===== config.mk =====
export PLATFORM = ihp-sg13g2
export DESIGN_NAME = enybul_app_flat
export DESIGN_NICKNAME = d
export VERILOG_FILES = /design/src/rtl/enybul_app_if.sv /design/src/rtl/enybul_app.sv /design/src/flat_wrapper.sv
export SDC_FILE = /design/constraint.sdc
export NUM_CORES = 1
export LEC_CHECK = 0
export BUFFER_PORTS_ARGS = -buffer_cell sg13g2_buf_2
export CORE_UTILIZATION = 45
export CTS_BUF_LIST = sg13g2_buf_2
export CTS_CLUSTER_DIAMETER = 120
export DETAILED_ROUTE_END_ITERATION = 10
export HOLD_SLACK_MARGIN = 0.1
export PLACE_DENSITY = 0.7
export SETUP_SLACK_MARGIN = 0.2
export SLEW_MARGIN = 5
export SYNTH_ARGS = -nofsm -noshare
export SYNTH_HDL_FRONTEND = slang
export SYNTH_SLANG_ARGS = --single-unit
export TNS_END_PERCENT = 50

===== constraint.sdc =====
create_clock -name clk -period 2.6 [get_ports clk]
set_input_delay 0.65 -clock clk [delete_from_list [all_inputs] [get_ports clk]]
set_output_delay 0.65 -clock clk [all_outputs]
set_load 0.1 [all_outputs]

===== src/rtl/enybul_app_if.sv =====
// rtl/enybul_app_if.sv - enemy bullet handshake/position bundle
interface enybul_app_if;
    logic       step_en;
    logic       enybul_state;
    logic       tank_state;
    logic [4:0] enytank_xpos;
    logic [4:0] enytank_ypos;
    logic [1:0] tank_dir;
    logic [4:0] mytank_xpos;
    logic [4:0] mytank_ypos;
    logic       enybul_state_feedback;
    logic [4:0] enybul_x;
    logic [4:0] enybul_y;
    logic [1:0] enybul_dir;
    logic       mytank_hit;

    modport master (
        output step_en, enybul_state, tank_state, enytank_xpos, enytank_ypos,
               tank_dir, mytank_xpos, mytank_ypos,
        input  enybul_state_feedback, enybul_x, enybul_y, enybul_dir, mytank_hit
    );

    modport slave (
        input  step_en, enybul_state, tank_state, enytank_xpos, enytank_ypos,
               tank_dir, mytank_xpos, mytank_ypos,
        output enybul_state_feedback, enybul_x, enybul_y, enybul_dir, mytank_hit
    );
endinterface


===== src/rtl/enybul_app.sv =====
// rtl/enybul_app.sv - enemy tank bullet: launch, grid flight, edge retire, player hit
module enybul_app #(
    parameter int X_MAX = 16,
    parameter int Y_MAX = 20
) (
    input  logic         clk,
    input  logic         rst_n,
    enybul_app_if.slave  bus
);
    typedef enum logic [1:0] {IDLE, FLY, RETIRE} state_t;

    localparam logic [4:0] XM = 5'(X_MAX);
    localparam logic [4:0] YM = 5'(Y_MAX);

    state_t     state_q, state_d;
    logic [4:0] x_q, x_d, y_q, y_d;
    logic [1:0] dir_q, dir_d;
    logic       hit_q, hit_d;

    always_ff @(posedge clk or negedge rst_n) begin
        if (!rst_n) begin
            state_q <= IDLE;
            x_q     <= '0;
            y_q     <= '0;
            dir_q   <= '0;
            hit_q   <= 1'b0;
        end else begin
            state_q <= state_d;
            x_q     <= x_d;
            y_q     <= y_d;
            dir_q   <= dir_d;
            hit_q   <= hit_d;
        end
    end

    always_comb begin
        state_d = state_q;
        x_d     = x_q;
        y_d     = y_q;
        dir_d   = dir_q;
        hit_d   = 1'b0;
        case (state_q)
            IDLE: begin
                if (bus.enybul_state && bus.tank_state) begin
                    x_d     = bus.enytank_xpos;
                    y_d     = bus.enytank_ypos;
                    dir_d   = bus.tank_dir;
                    state_d = FLY;
                end
            end
            FLY: begin
                // Hit takes priority over a same-cycle step; a move that lands on
                // the player is caught by this compare on the following cycle.
                if (x_q == bus.mytank_xpos && y_q == bus.mytank_ypos) begin
                    hit_d   = 1'b1;
                    state_d = RETIRE;
                end else if (bus.step_en) begin
                    case (dir_q)
                        2'b00: if (y_q == 5'd0) state_d = RETIRE; else y_d = y_q - 5'd1;
                        2'b01: if (y_q >= YM)   state_d = RETIRE; else y_d = y_q + 5'd1;
                        2'b10: if (x_q == 5'd0) state_d = RETIRE; else x_d = x_q - 5'd1;
                        default: if (x_q >= XM) state_d = RETIRE; else x_d = x_q + 5'd1;
                    endcase
                end
            end
            RETIRE:  state_d = IDLE;
            default: state_d = IDLE;
        endcase
    end

    assign bus.enybul_state_feedback = (state_q == FLY);
    assign bus.enybul_x              = x_q;
    assign bus.enybul_y              = y_q;
    assign bus.enybul_dir            = dir_q;
    assign bus.mytank_hit            = hit_q;
endmodule


===== src/flat_wrapper.sv =====
// flat-port wrapper written by rule: the top's interface ports become plain ports
module enybul_app_flat 
#(
    parameter int X_MAX = 16,
    parameter int Y_MAX = 20
)
  (clk, rst_n, bus_step_en, bus_enybul_state, bus_tank_state, bus_enytank_xpos, bus_enytank_ypos, bus_tank_dir, bus_mytank_xpos, bus_mytank_ypos, bus_enybul_state_feedback, bus_enybul_x, bus_enybul_y, bus_enybul_dir, bus_mytank_hit);
  enybul_app_if bus_i ();
  input  logic clk;
  input  logic rst_n;
  input wire logic [$bits(bus_i.step_en)-1:0] bus_step_en;
  input wire logic [$bits(bus_i.enybul_state)-1:0] bus_enybul_state;
  input wire logic [$bits(bus_i.tank_state)-1:0] bus_tank_state;
  input wire logic [$bits(bus_i.enytank_xpos)-1:0] bus_enytank_xpos;
  input wire logic [$bits(bus_i.enytank_ypos)-1:0] bus_enytank_ypos;
  input wire logic [$bits(bus_i.tank_dir)-1:0] bus_tank_dir;
  input wire logic [$bits(bus_i.mytank_xpos)-1:0] bus_mytank_xpos;
  input wire logic [$bits(bus_i.mytank_ypos)-1:0] bus_mytank_ypos;
  output wire logic [$bits(bus_i.enybul_state_feedback)-1:0] bus_enybul_state_feedback;
  output wire logic [$bits(bus_i.enybul_x)-1:0] bus_enybul_x;
  output wire logic [$bits(bus_i.enybul_y)-1:0] bus_enybul_y;
  output wire logic [$bits(bus_i.enybul_dir)-1:0] bus_enybul_dir;
  output wire logic [$bits(bus_i.mytank_hit)-1:0] bus_mytank_hit;
  assign bus_i.step_en = bus_step_en;
  assign bus_i.enybul_state = bus_enybul_state;
  assign bus_i.tank_state = bus_tank_state;
  assign bus_i.enytank_xpos = bus_enytank_xpos;
  assign bus_i.enytank_ypos = bus_enytank_ypos;
  assign bus_i.tank_dir = bus_tank_dir;
  assign bus_i.mytank_xpos = bus_mytank_xpos;
  assign bus_i.mytank_ypos = bus_mytank_ypos;
  assign bus_enybul_state_feedback = bus_i.enybul_state_feedback;
  assign bus_enybul_x = bus_i.enybul_x;
  assign bus_enybul_y = bus_i.enybul_y;
  assign bus_enybul_dir = bus_i.enybul_dir;
  assign bus_mytank_hit = bus_i.mytank_hit;
  enybul_app #(.X_MAX(X_MAX), .Y_MAX(Y_MAX)) u_core (.clk(clk), .rst_n(rst_n), .bus(bus_i));
endmodule

==> summary.md, run 1 <==
| Metric | Value |
|---|---|
| CP startpoint | `bus_tank_state` |
| DR vias | `1311` |
| Setup TNS Final | `0 ns` |
| ANT cells | `0` |
| # DRC | `0` |
| Avg Cell Area, Syn | `14.28 µm²` |
| N_taps | `0` |
| Finish-stage setup viols | `0` |
| Max Freq | `645.9 MHz` |
| Min Tclk post-route | `1.548 ns` |
| Grt Metal4 use | `0` |
| DP HPWL | `4260 µm` |
| Num rows | `18` |
| Yosys cell types | `29` |
| Clk sink count | `15` |
| Core region area | `0.004736 mm²` |
| Switching power share of the total | `0.5098` |
| Clock root buffer | `buf_2` |
| Total Routing Usage GR | `0.07049` |
| WL per Instance | `26.20 µm` |
| H-tree lvl count | `2` |
| Fin Clk Skew | `0.01447 ns` |
| # port buffers | `40` |
| Sequential Power Share | `0.345` |
| MaxCap Viol Count | `0` |
| Metal2 wire length | `2926 µm` |
| Register clock-pin slew on the reported worst setup and hold paths | `0.05 ns` |
| Global-route track usage on Metal3 | `0.09953` |
| Initial antenna violation count | `0` |
| Crit Reg-Reg Startpoint | `u_core.bus.enybul_y[0]` |
| Syn Std Cell Area | `0.002199 mm²` |
| Internal power consumption | `0.7953 mW` |
| YS warnings | `1` |
| Num CTS Buffers | `5` |
| DRT antenna net count | `0` |
| WP buf/inv | `2` |
| Post-Synthesis Net Count | `181` |
| Max-fanout violation count | `0` |
| CTS tree | `done` |
| Seq/Total Area, Yosys | `0.3342` |
| Arr. time, crit path | `1.59 ns` |
| Power per cell area | `628.0 mW/mm²` |
| Period utilisation layout | `0.5954` |
| GPL Wtd Cong | `0.5082` |
| Gr ovfl total | `0` |
| Rel. slew slack | `0.8013` |
| Chip height | `104.9 µm` |
| Number of global-route vias before repair | `1285` |
| Area leader, netlist | `dfrbpq_1` |
| Required @ worst endpoint | `2.65 ns` |
| Hold Path Origin | `u_core.bus.enybul_y[2]` |
| Clock Latency Late Sink | `0.19 ns` |
| Pins Over Slew Limit | `0` |
| Synth Instances | `154` |
| Switch Pwr | `0.8271 mW` |
| Crit. End Element | `flop` |
| Metal4 wire len | `209 µm` |
| Crit path kind | `input port to flop` |
| Share of cells above drive strength 1 | `0.2315` |
| Top_reg_cell synth | `dfrbpq_1` |
| Crit path max-delay family | `compound AO/OA/AOI/OAI gates` |
| Yosys reg bits | `15` |
| Synth top cells by count | `nand2_1, dfrbpq_1, nand4_1, nor2_1, xnor2_1` |
| Vias per cell | `6.458` |
| CP Launch Type | `input port` |
| DR pass1 iterations | `4` |
| Non-Filler Instances | `203` |
| Worst-path cell chain | `buf_2 > nand3b_1 > a21o_1 > a221oi_1 > buf_1 > nand2b_1 > nand4_1` |
| Final hold viol count | `0` |
| PostCTS Resize Cnt | `0` |
| IO Pins | `41` |
| Routed wl Metal3 | `2182 µm` |
| Metal2 usage | `0.1948` |
| Top-area cell type share of the netlist area | `0.3342` |
| Worst-margin pin slew | `0.4982 ns` |
| Slowest cell on the critical path | `buf_1` |
| GR peak layer | `Metal2` |
| Routed WL | `5318 µm` |
| Layout Nets | `231` |
| Leak pwr | `142.2 nW` |
| Crit-path max cell delay | `0.22 ns` |
| Peak VDD IR | `0.003678 V` |
| Area grow syn2layout | `17.49%` |
| Outcome | `complete, no violations` |
| Placed insts | `197` |
| Initial DRC Count | `86` |
| Clk pwr share | `0.059` |
| Largest net degree at the start of global routing | `9` |
| Hold crit path type | `flop to flop` |
| Top area cells in the synthesized netlist | `dfrbpq_1, xnor2_1, nand4_1` |
| Post-CTS Setup Inserts | `0` |
| CP Max Fanout | `8` |
| RSZ-0062 raised after global routing | `false` |
| Comb power frac | `0.596` |
| Die W | `104.9 µm` |
| Count leader, synth | `nand2_1` |
| Total die area | `0.01101 mm²` |
| Starting Density | `0.4644` |
| Clk buf depth | `2` |
| First-pass GRT wire length | `8438 µm` |
| Post-CTS Hold Fix Bufs | `0` |
-- through the flow --
step / worst slack [ns] / cell area (µm²) / hold WS (ns) / power (mW) / util
2_1_floorplan: 1.112 / 2199 / 0.3334 / 1.326 / -
3_3_place_gp: 0.8967 / 2533 / 0.3531 / 1.504 / 0.5349
3_5_place_dp: 0.8797 / 2533 / 0.3594 / 1.529 / 0.5349
4_1_cts: 1.071 / 2584 / 0.3727 / 1.625 / 0.5456
5_1_grt: 0.9425 / 2584 / 0.4096 / 1.726 / 0.5456
6_report: 1.052 / 2584 / 0.3664 / 1.623 / 0.5456
-- final cells by class --
| cell class | instances | area (µm²) |
|---|---|---|
| clock buffers | 5 | 45.36 |
| clock inverters | 1 | 5.443 |
| fillers | 298 | 2152 |
| inverters | 6 | 32.66 |
| multi-input cells | 124 | 1315 |
| flip-flops and latches | 15 | 734.8 |
| repair buffers | 52 | 450.0 |
-- final timing paths --
kind | to | slack, ns | depth (start not counted)
max | u_core.bus.enybul_x[3] | 1.05 | 7
min | u_core.bus.enybul_y[2] | 0.37 | 2
max reg2reg | u_core.bus.enybul_y[1] | 1.15 | 7
min reg2reg | u_core.bus.enybul_y[2] | 0.37 | 2
max in group asynchronous | u_core.bus.enybul_x[3] | 1.56 | 2
min in group asynchronous | u_core.bus.enybul_y[0] | 0.71 | 1
-- power groups by stage --
stage	Clock [mW]	Combinational, mW	Sequential [mW]
after floorplan	0	0.485	0.841
after global placement	0	0.944	0.560
after detailed placement	0	0.964	0.565
final	0.0960	0.967	0.559
after global routing	0.110	1.04	0.576
after CTS	0.0979	0.967	0.560
-- cells in the final DEF, fill, tap and decap left out --
cell	synthesis	routed
a21o_1	8	8
a21oi_1	5	5
a221oi_1	6	6
a22oi_1	5	5
and2_1	5	5
and3_1	2	2
and4_1	1	1
buf_1	3	12
buf_2	2	45
dfrbpq_1	15	15
inv_1	6	7
mux2_1	4	4
nand2_1	16	16
nand2b_1	6	6
nand2b_2	1	1
nand3_1	9	9
nand3b_1	3	3
nand4_1	13	13
nor2_1	12	12
nor2b_1	3	3
nor3_1	2	2
nor4_1	3	3
o21ai_1	5	5
or2_1	1	1
or3_1	1	1
or4_2	1	1
xnor2_1	12	12
-- per-layer routing --
metal | up-vias | part of all wire
Metal5 | - | 0
Metal4 | 0 | 0.039
Metal3 | 40 | 0.41
Metal2 | 605 | 0.55
Metal1 | 666 | -
-- worst min-delay path: stages, from the launching register on --
cell and delay (ns):
dfrbpq_1 0.21, a21oi_1 0.06, a22oi_1 0.07
-- registers in the layout, summed over array words and instances (netlist names) --
signal / flops
u_core.bus.enybul_x: 5
u_core.bus.enybul_y: 5
u_core.bus.enybul_dir: 2
u_core.state_q: 2
u_core.bus.mytank_hit: 1
-- cells by family after synthesis --
family / synth area share
muxes: 0.03301
xor gates and xnor gates: 0.07921
and+or+nand+nor: 0.3342
buffers and inverters: 0.06766
DFF: 0.3342
AOI/OAI and AO/OA: 0.1517
Power figures use the tool's default switching activity.
==> inputs of run 2 (changes only) <==
ABC_AREA = 1   (was not set)
clock period = 1.5 ns   (was 2.6 ns; I/O delays follow)
==> run 2 against run 1 <==
Against the previous run:
- die area fell by 0.33%
- sequential power grew 74%
- sequential cell count is the same
- cell count up 12%
- core utilization rose by 2.2 points
- synthesized area shrank 0.50%
- first-iteration DRC count decreased by 17%
- worst setup slack worse by 0.76 ns
- clock-buffer cell count is 1 higher
- combinational power increased by 86%
- via count is 10% lower
- non-clock buffer count fell by 3
- critical path type is now flop to output pin
- critical endpoint is now bus_enybul_state_feedback
- largest cell class unchanged
- largest power group unchanged
==> summary.md, run 2 <==
| Metric | Value |
|---|---|
| Util after Layout | `0.5675` |
| Period utilisation layout | `0.8077` |
| Avg Cell Area, Syn | `12.50 µm²` |
| Synth top cells by count | `nand2_1, nor2_1, inv_1, nand3_1, dfrbpq_1` |
| Power per cell area | `1107 mW/mm²` |
| Worst-path cell chain | `inv_1 > nor2_2 > buf_4 > buf_8` |
| Peak VDD IR | `0.01049 V` |
| Hold crit path type | `flop to flop` |
| CP Max Fanout | `7` |
| Non-Filler Instances | `227` |
| H-tree lvl count | `2` |
| MaxCap Viol Count | `0` |
| Largest net degree at the start of global routing | `9` |
| Pre-CTS WS | `0.1248 ns` |
| Crit. End Element | `output pin` |
| Top-area cell type share of the netlist area | `0.3358` |
| Post-CTS Hold Fix Bufs | `0` |
| Fin Clk Skew | `0.009368 ns` |
| Min Tclk post-route | `1.212 ns` |
| DR vias | `1176` |
| Core region area | `0.004703 mm²` |
| Placed insts | `216` |
| Max Freq | `825.4 MHz` |
| Worst-margin pin slew | `0.2339 ns` |
| Rel. slew slack | `0.9067` |
| Num CTS Buffers | `5` |
| YS warnings | `1` |
| Clk buf depth | `2` |
| Crit-path max cell delay | `0.20 ns` |
| WL per Instance | `20.56 µm` |
| Finish-stage setup viols | `0` |
| Seq/Total Area, Yosys | `0.3358` |
| Crit path max-delay family | `buffers and inverters` |
| RSZ-0062 raised after global routing | `true` |
| Top area cells in the synthesized netlist | `dfrbpq_1, nand2_1, xnor2_1` |
| Chip height | `104.7 µm` |
| GPL Wtd Cong | `0.4747` |
| Gr ovfl total | `0` |
| Number of global-route vias before repair | `1248` |
| N_taps | `0` |
| DP HPWL | `3788 µm` |
| First-pass GRT wire length | `7567 µm` |
| # port buffers | `40` |
| Layout Nets | `254` |
| Arr. time, crit path | `0.84 ns` |
| Area leader, netlist | `dfrbpq_1` |
| Clk sink count | `15` |
| Required @ worst endpoint | `1.12 ns` |
| Commonest non-fill, non-tap cell in the layout | `buf_2` |
| Total die area | `0.01097 mm²` |
| DR pass1 iterations | `4` |
| Yosys reg bits | `15` |
| IO Pins | `41` |
| Final hold viol count | `0` |
| Post-Synthesis Net Count | `202` |
| Initial antenna violation count | `0` |
| Area grow syn2layout | `21.97%` |
| Top_reg_cell synth | `dfrbpq_1` |
| CTS tree | `done` |
| WP buf/inv | `3` |
| Slowest cell on the critical path | `dfrbpq_1` |
| Leak pwr | `135.7 nW` |
| Die W | `104.7 µm` |
| Share of cells above drive strength 1 | `0.3436` |
| Yosys cell types | `23` |
| Vias per cell | `5.181` |
| Pwr Total | `2.954 mW` |
| Count leader, synth | `nand2_1` |
| Syn Std Cell Area | `0.002188 mm²` |
| Outcome | `complete, no violations` |
| Area of placed instances | `0.002546 mm²` |
| Max-fanout violation count | `0` |
| Crit path kind | `flop to output pin` |
| ANT cells | `0` |
| Setup WS post-layout | `0.2885 ns` |
| Post-route cell area | `0.002669 mm²` |
| Register clock-pin slew on the reported worst setup and hold paths | `0.06 ns` |
| Routed WL | `4666 µm` |
| Synth Instances | `175` |
| Num rows | `18` |
| Pins Over Slew Limit | `0` |
| WHS | `0.3383 ns` |
| Starting Density | `0.4653` |
| Total Routing Usage GR | `0.06404` |
| Initial DRC Count | `71` |
| CP Launch Type | `flop` |
| Most frequent cells in the layout | `buf_2, nand2_1, nor2_1` |
| DRT antenna net count | `0` |
| Clock root buffer | `buf_2` |
| Clock Latency Late Sink | `0.19 ns` |
| Setup TNS Final | `0 ns` |
| # DRC | `0` |
[run 2: path summary, 6_finish.rpt]
check,slack (ns),endpoint,startpoint,cells after the start
max,0.29,bus_enybul_state_feedback,u_core.state_q[0],4
min,0.34,u_core.bus.enybul_x[3],u_core.bus.enybul_x[3],2
max reg2reg,0.34,u_core.bus.enybul_y[3],u_core.bus.enybul_x[0],9
min reg2reg,0.34,u_core.bus.enybul_x[3],u_core.bus.enybul_x[3],2
max in group asynchronous,0.76,u_core.bus.enybul_y[3],rst_n,2
min in group asynchronous,0.43,u_core.bus.enybul_x[1],rst_n,1
[run 2: routing by layer]
metal / global-route usage / wire, µm / vias to the layer above
Metal5: 0 / 0 / -
Metal3: 0.09085 / 1748 / 25
Metal2: 0.1769 / 2782 / 484
Metal4: 0 / 136 / 0
Metal1: - / - / 667
[run 2: cell type report]
type / count / area (µm²)
fillers: 299 / 2034
clock buffers: 6 / 54.43
repair buffers: 49 / 464.5
multi-input cells: 132 / 1246
inverters: 24 / 145.2
clock inverters: 1 / 5.443
flip-flops and latches: 15 / 753.0
[run 2: worst min-delay path, cell delays in order (launching register included)]
cell	delay [ns]
dfrbpq_2	0.21
nand2_1	0.05
nand2_1	0.05
[run 2: power breakdown]
group          switching [mW]  internal, mW
Combinational            1.22         0.582
Sequential              0.167         0.807
Clock                  0.0983        0.0806
[run 2: repair_timing]
| item | 4_1_cts | 5_1_grt |
|---|---|---|
| pin swaps | 1 | 2 |
| setup buffers | 2 | 2 |
| resized for setup | 3 | 2 |
| setup endpoints to repair | 10 | 10 |
[run 2: logic make-up after synthesis]
group | Yosys count | share of synthesized area
buffers and inverters | 28 | 0.09453
flip-flops | 15 | 0.3358
XOR/XNOR | 16 | 0.1061
AND/OR/NAND/NOR | 93 | 0.3574
AO/OA/AOI/OAI | 23 | 0.1061
==> inputs of run 3 (changes only) <==
PLACE_DENSITY = 0.73   (was 0.7)
clock period = 1 ns   (was 1.5 ns; I/O delays follow)
==> run 3 against run 2 <==
Against the previous run:
- the flow now finishes with violations (negative setup slack)
- routed wire length is 22% higher
- global-route usage rose by 0.63 points
- power rose by 94%
- non-clock buffer count up 44
- sequential power increased by 42%
- clock skew grew 0.00064 ns
- hold slack worse by 0.091 ns
- largest cell class unchanged
- largest power group unchanged
==> summary.md, run 3 (synthesis results as in run 2) <==
| Metric | Value |
|---|---|
| Slowest cell on the critical path | `dfrbpq_2` |
| Hold Path Origin | `bus_tank_dir[0]` |
| Pre-CTS WS | `-0.1451 ns` |
| Num rows | `18` |
| Non-Filler Instances | `270` |
| WHS | `0.2474 ns` |
| Finish-stage setup viols | `14` |
| Clk sink count | `15` |
| Most used cell, CP | `nand3_1` |
| Starting Density | `0.4653` |
| Clk pwr share | `0.041` |
| GPL Wtd Cong | `0.4928` |
| Post-route cell area | `0.003464 mm²` |
| Routed WL | `5710 µm` |
| Clk buf depth | `2` |
| Max Freq | `859.9 MHz` |
| Power per cell area | `1651 mW/mm²` |
| Internal power consumption | `3.138 mW` |
| Util after Layout | `0.7365` |
| CP startpoint | `u_core.bus.enybul_y[2]` |
| Setup WS post-layout | `-0.1629 ns` |
| RSZ-0062 raised after global routing | `true` |
| Arr. time, crit path | `1.23 ns` |
| Outcome | `finished, violations left` |
| Switching power share of the total | `0.4512` |
| Placed insts | `253` |
| H-tree lvl count | `2` |
| CTS tree | `done` |
| Period utilisation layout | `1.163` |
| DP HPWL | `4038 µm` |
| Hold crit path type | `input port to flop` |
| Grt Metal4 use | `0.004513` |
| Final hold viol count | `0` |
| Clock Latency Late Sink | `0.18 ns` |
| Fin Clk Skew | `0.01001 ns` |
| Max-fanout violation count | `0` |
| Crit Reg-Reg Startpoint | `u_core.bus.enybul_y[2]` |
| Num CTS Buffers | `5` |
| Peak VDD IR | `0.01668 V` |
| Crit path kind | `flop to flop` |
| Vias per cell | `5.226` |
| Initial antenna violation count | `0` |
| Setup TNS Final | `-1.592 ns` |
| Required @ worst endpoint | `1.06 ns` |
| Pwr Total | `5.718 mW` |
| Global-route track usage on Metal3 | `0.09352` |
| CP Launch Type | `flop` |
| Post-CTS Hold Fix Bufs | `0` |
| Area grow syn2layout | `58.29%` |
| DRT antenna net count | `0` |
| First-pass GRT wire length | `8460 µm` |
| GR peak layer | `Metal2` |
| Area of placed instances | `0.002878 mm²` |
| CP Max Fanout | `8` |
| Comb power frac | `0.718` |
| Total die area | `0.01097 mm²` |
| DR vias | `1411` |
| WL per Instance | `21.15 µm` |
| Die W | `104.7 µm` |
| Clock root buffer | `buf_2` |
| # port buffers | `40` |
| # DRC | `0` |
| DR pass1 iterations | `4` |
| Pins Over Slew Limit | `0` |
| Worst-margin pin slew | `0.2128 ns` |
| Most frequent cells in the layout | `buf_2, buf_1, nand2_1` |
| Initial DRC Count | `99` |
| Sequential Power Share | `0.241` |
| Largest net degree at the start of global routing | `9` |
| IO Pins | `41` |
| Chip height | `104.7 µm` |
| Rel. slew slack | `0.9151` |
| MaxCap Viol Count | `0` |
| Min Tclk post-route | `1.163 ns` |
| Number of global-route vias before repair | `1378` |
| Share of cells above drive strength 1 | `0.4074` |
| Metal2 usage | `0.1981` |
| N_taps | `0` |
| ANT cells | `0` |
| Commonest non-fill, non-tap cell in the layout | `buf_2` |
| Core region area | `0.004703 mm²` |
| Layout Nets | `298` |
| Switch Pwr | `2.580 mW` |
| Worst-path cell chain | `xnor2_1 > nand3_1 > nor2_2 > nand3_1 > nand3_1 > buf_8 > a21oi_2 > nand2_2 > nand2_2` |
| Total Routing Usage GR | `0.07031` |
| Failing checks | `negative setup slack` |
| Gr ovfl total | `0` |
| Register clock-pin slew on the reported worst setup and hold paths | `0.05 ns` |
| Leak pwr | `113.7 nW` |
| Crit-path max cell delay | `0.21 ns` |
| Crit. End Element | `flop` |
==> run 3: cell count changes in the layout (fill, tap and decap cells not counted), moves of 4 or more <==
| cell | previous run | this run |
|---|---|---|
| buf_1 | 6 | 34 |
| buf_16 | 0 | 6 |
| buf_2 | 45 | 40 |
| buf_8 | 1 | 12 |
| nand2_1 | 32 | 25 |
| nand2_2 | 6 | 13 |
| nor2_1 | 24 | 20 |
| nor2_2 | 4 | 8 |
==> run 3: power groups by stage <==
stage	logic, mW	clock network (mW)	registers, mW
after floorplan	1.44	0	2.17
after global placement	3.04	0	1.37
after detailed placement	3.09	0	1.37
after CTS	3.73	0.245	1.36
after global routing	4.38	0.273	1.40
final	4.10	0.237	1.38
==> run 3: path summary, 6_finish.rpt <==
path                                             to  slack, ns  depth (start not counted)
hold reg to reg            u_core.bus.enybul_dir[1]       0.34                          2
min in group asynchronous    u_core.bus.enybul_x[1]       0.31                          1
hold / removal             u_core.bus.enybul_dir[0]       0.25                          3
setup / recovery             u_core.bus.enybul_y[3]      -0.16                          9
setup reg to reg             u_core.bus.enybul_y[3]      -0.16                          9
max in group asynchronous    u_core.bus.enybul_y[1]       0.50                          2
==> run 3: what timing repair did <==
action                                  4_1_cts  5_1_grt
resized for setup                            38       27
pin swaps                                     6        8
setup buffers                                10        1
endpoints found under the setup margin       27       28
==> run 3: cell type report <==
cell class | count | area, µm²
clock buffers | 5 | 45.36
clock inverters | 1 | 5.443
fillers | 208 | 1239
inverters | 24 | 157.9
multi-input cells | 132 | 1292
flip-flops and latches | 15 | 756.6
repair buffers | 93 | 1207
==> run 3: worst max-delay path, delay by kind of cell (launching register included) <==
| family | cells | cell delay, ns |
|---|---|---|
| AOI/OAI and AO/OA | 1 | 0.03 |
| xor gates and xnor gates | 1 | 0.15 |
| buffers and inverters | 1 | 0.10 |
| DFF | 1 | 0.21 |
| and+or+nand+nor | 6 | 0.55 |
==> run 3: routing by layer <==
layer,wire length (µm),share of wire
Metal5,0,0
Metal4,447,0.078
Metal3,2007,0.35
Metal2,3255,0.57
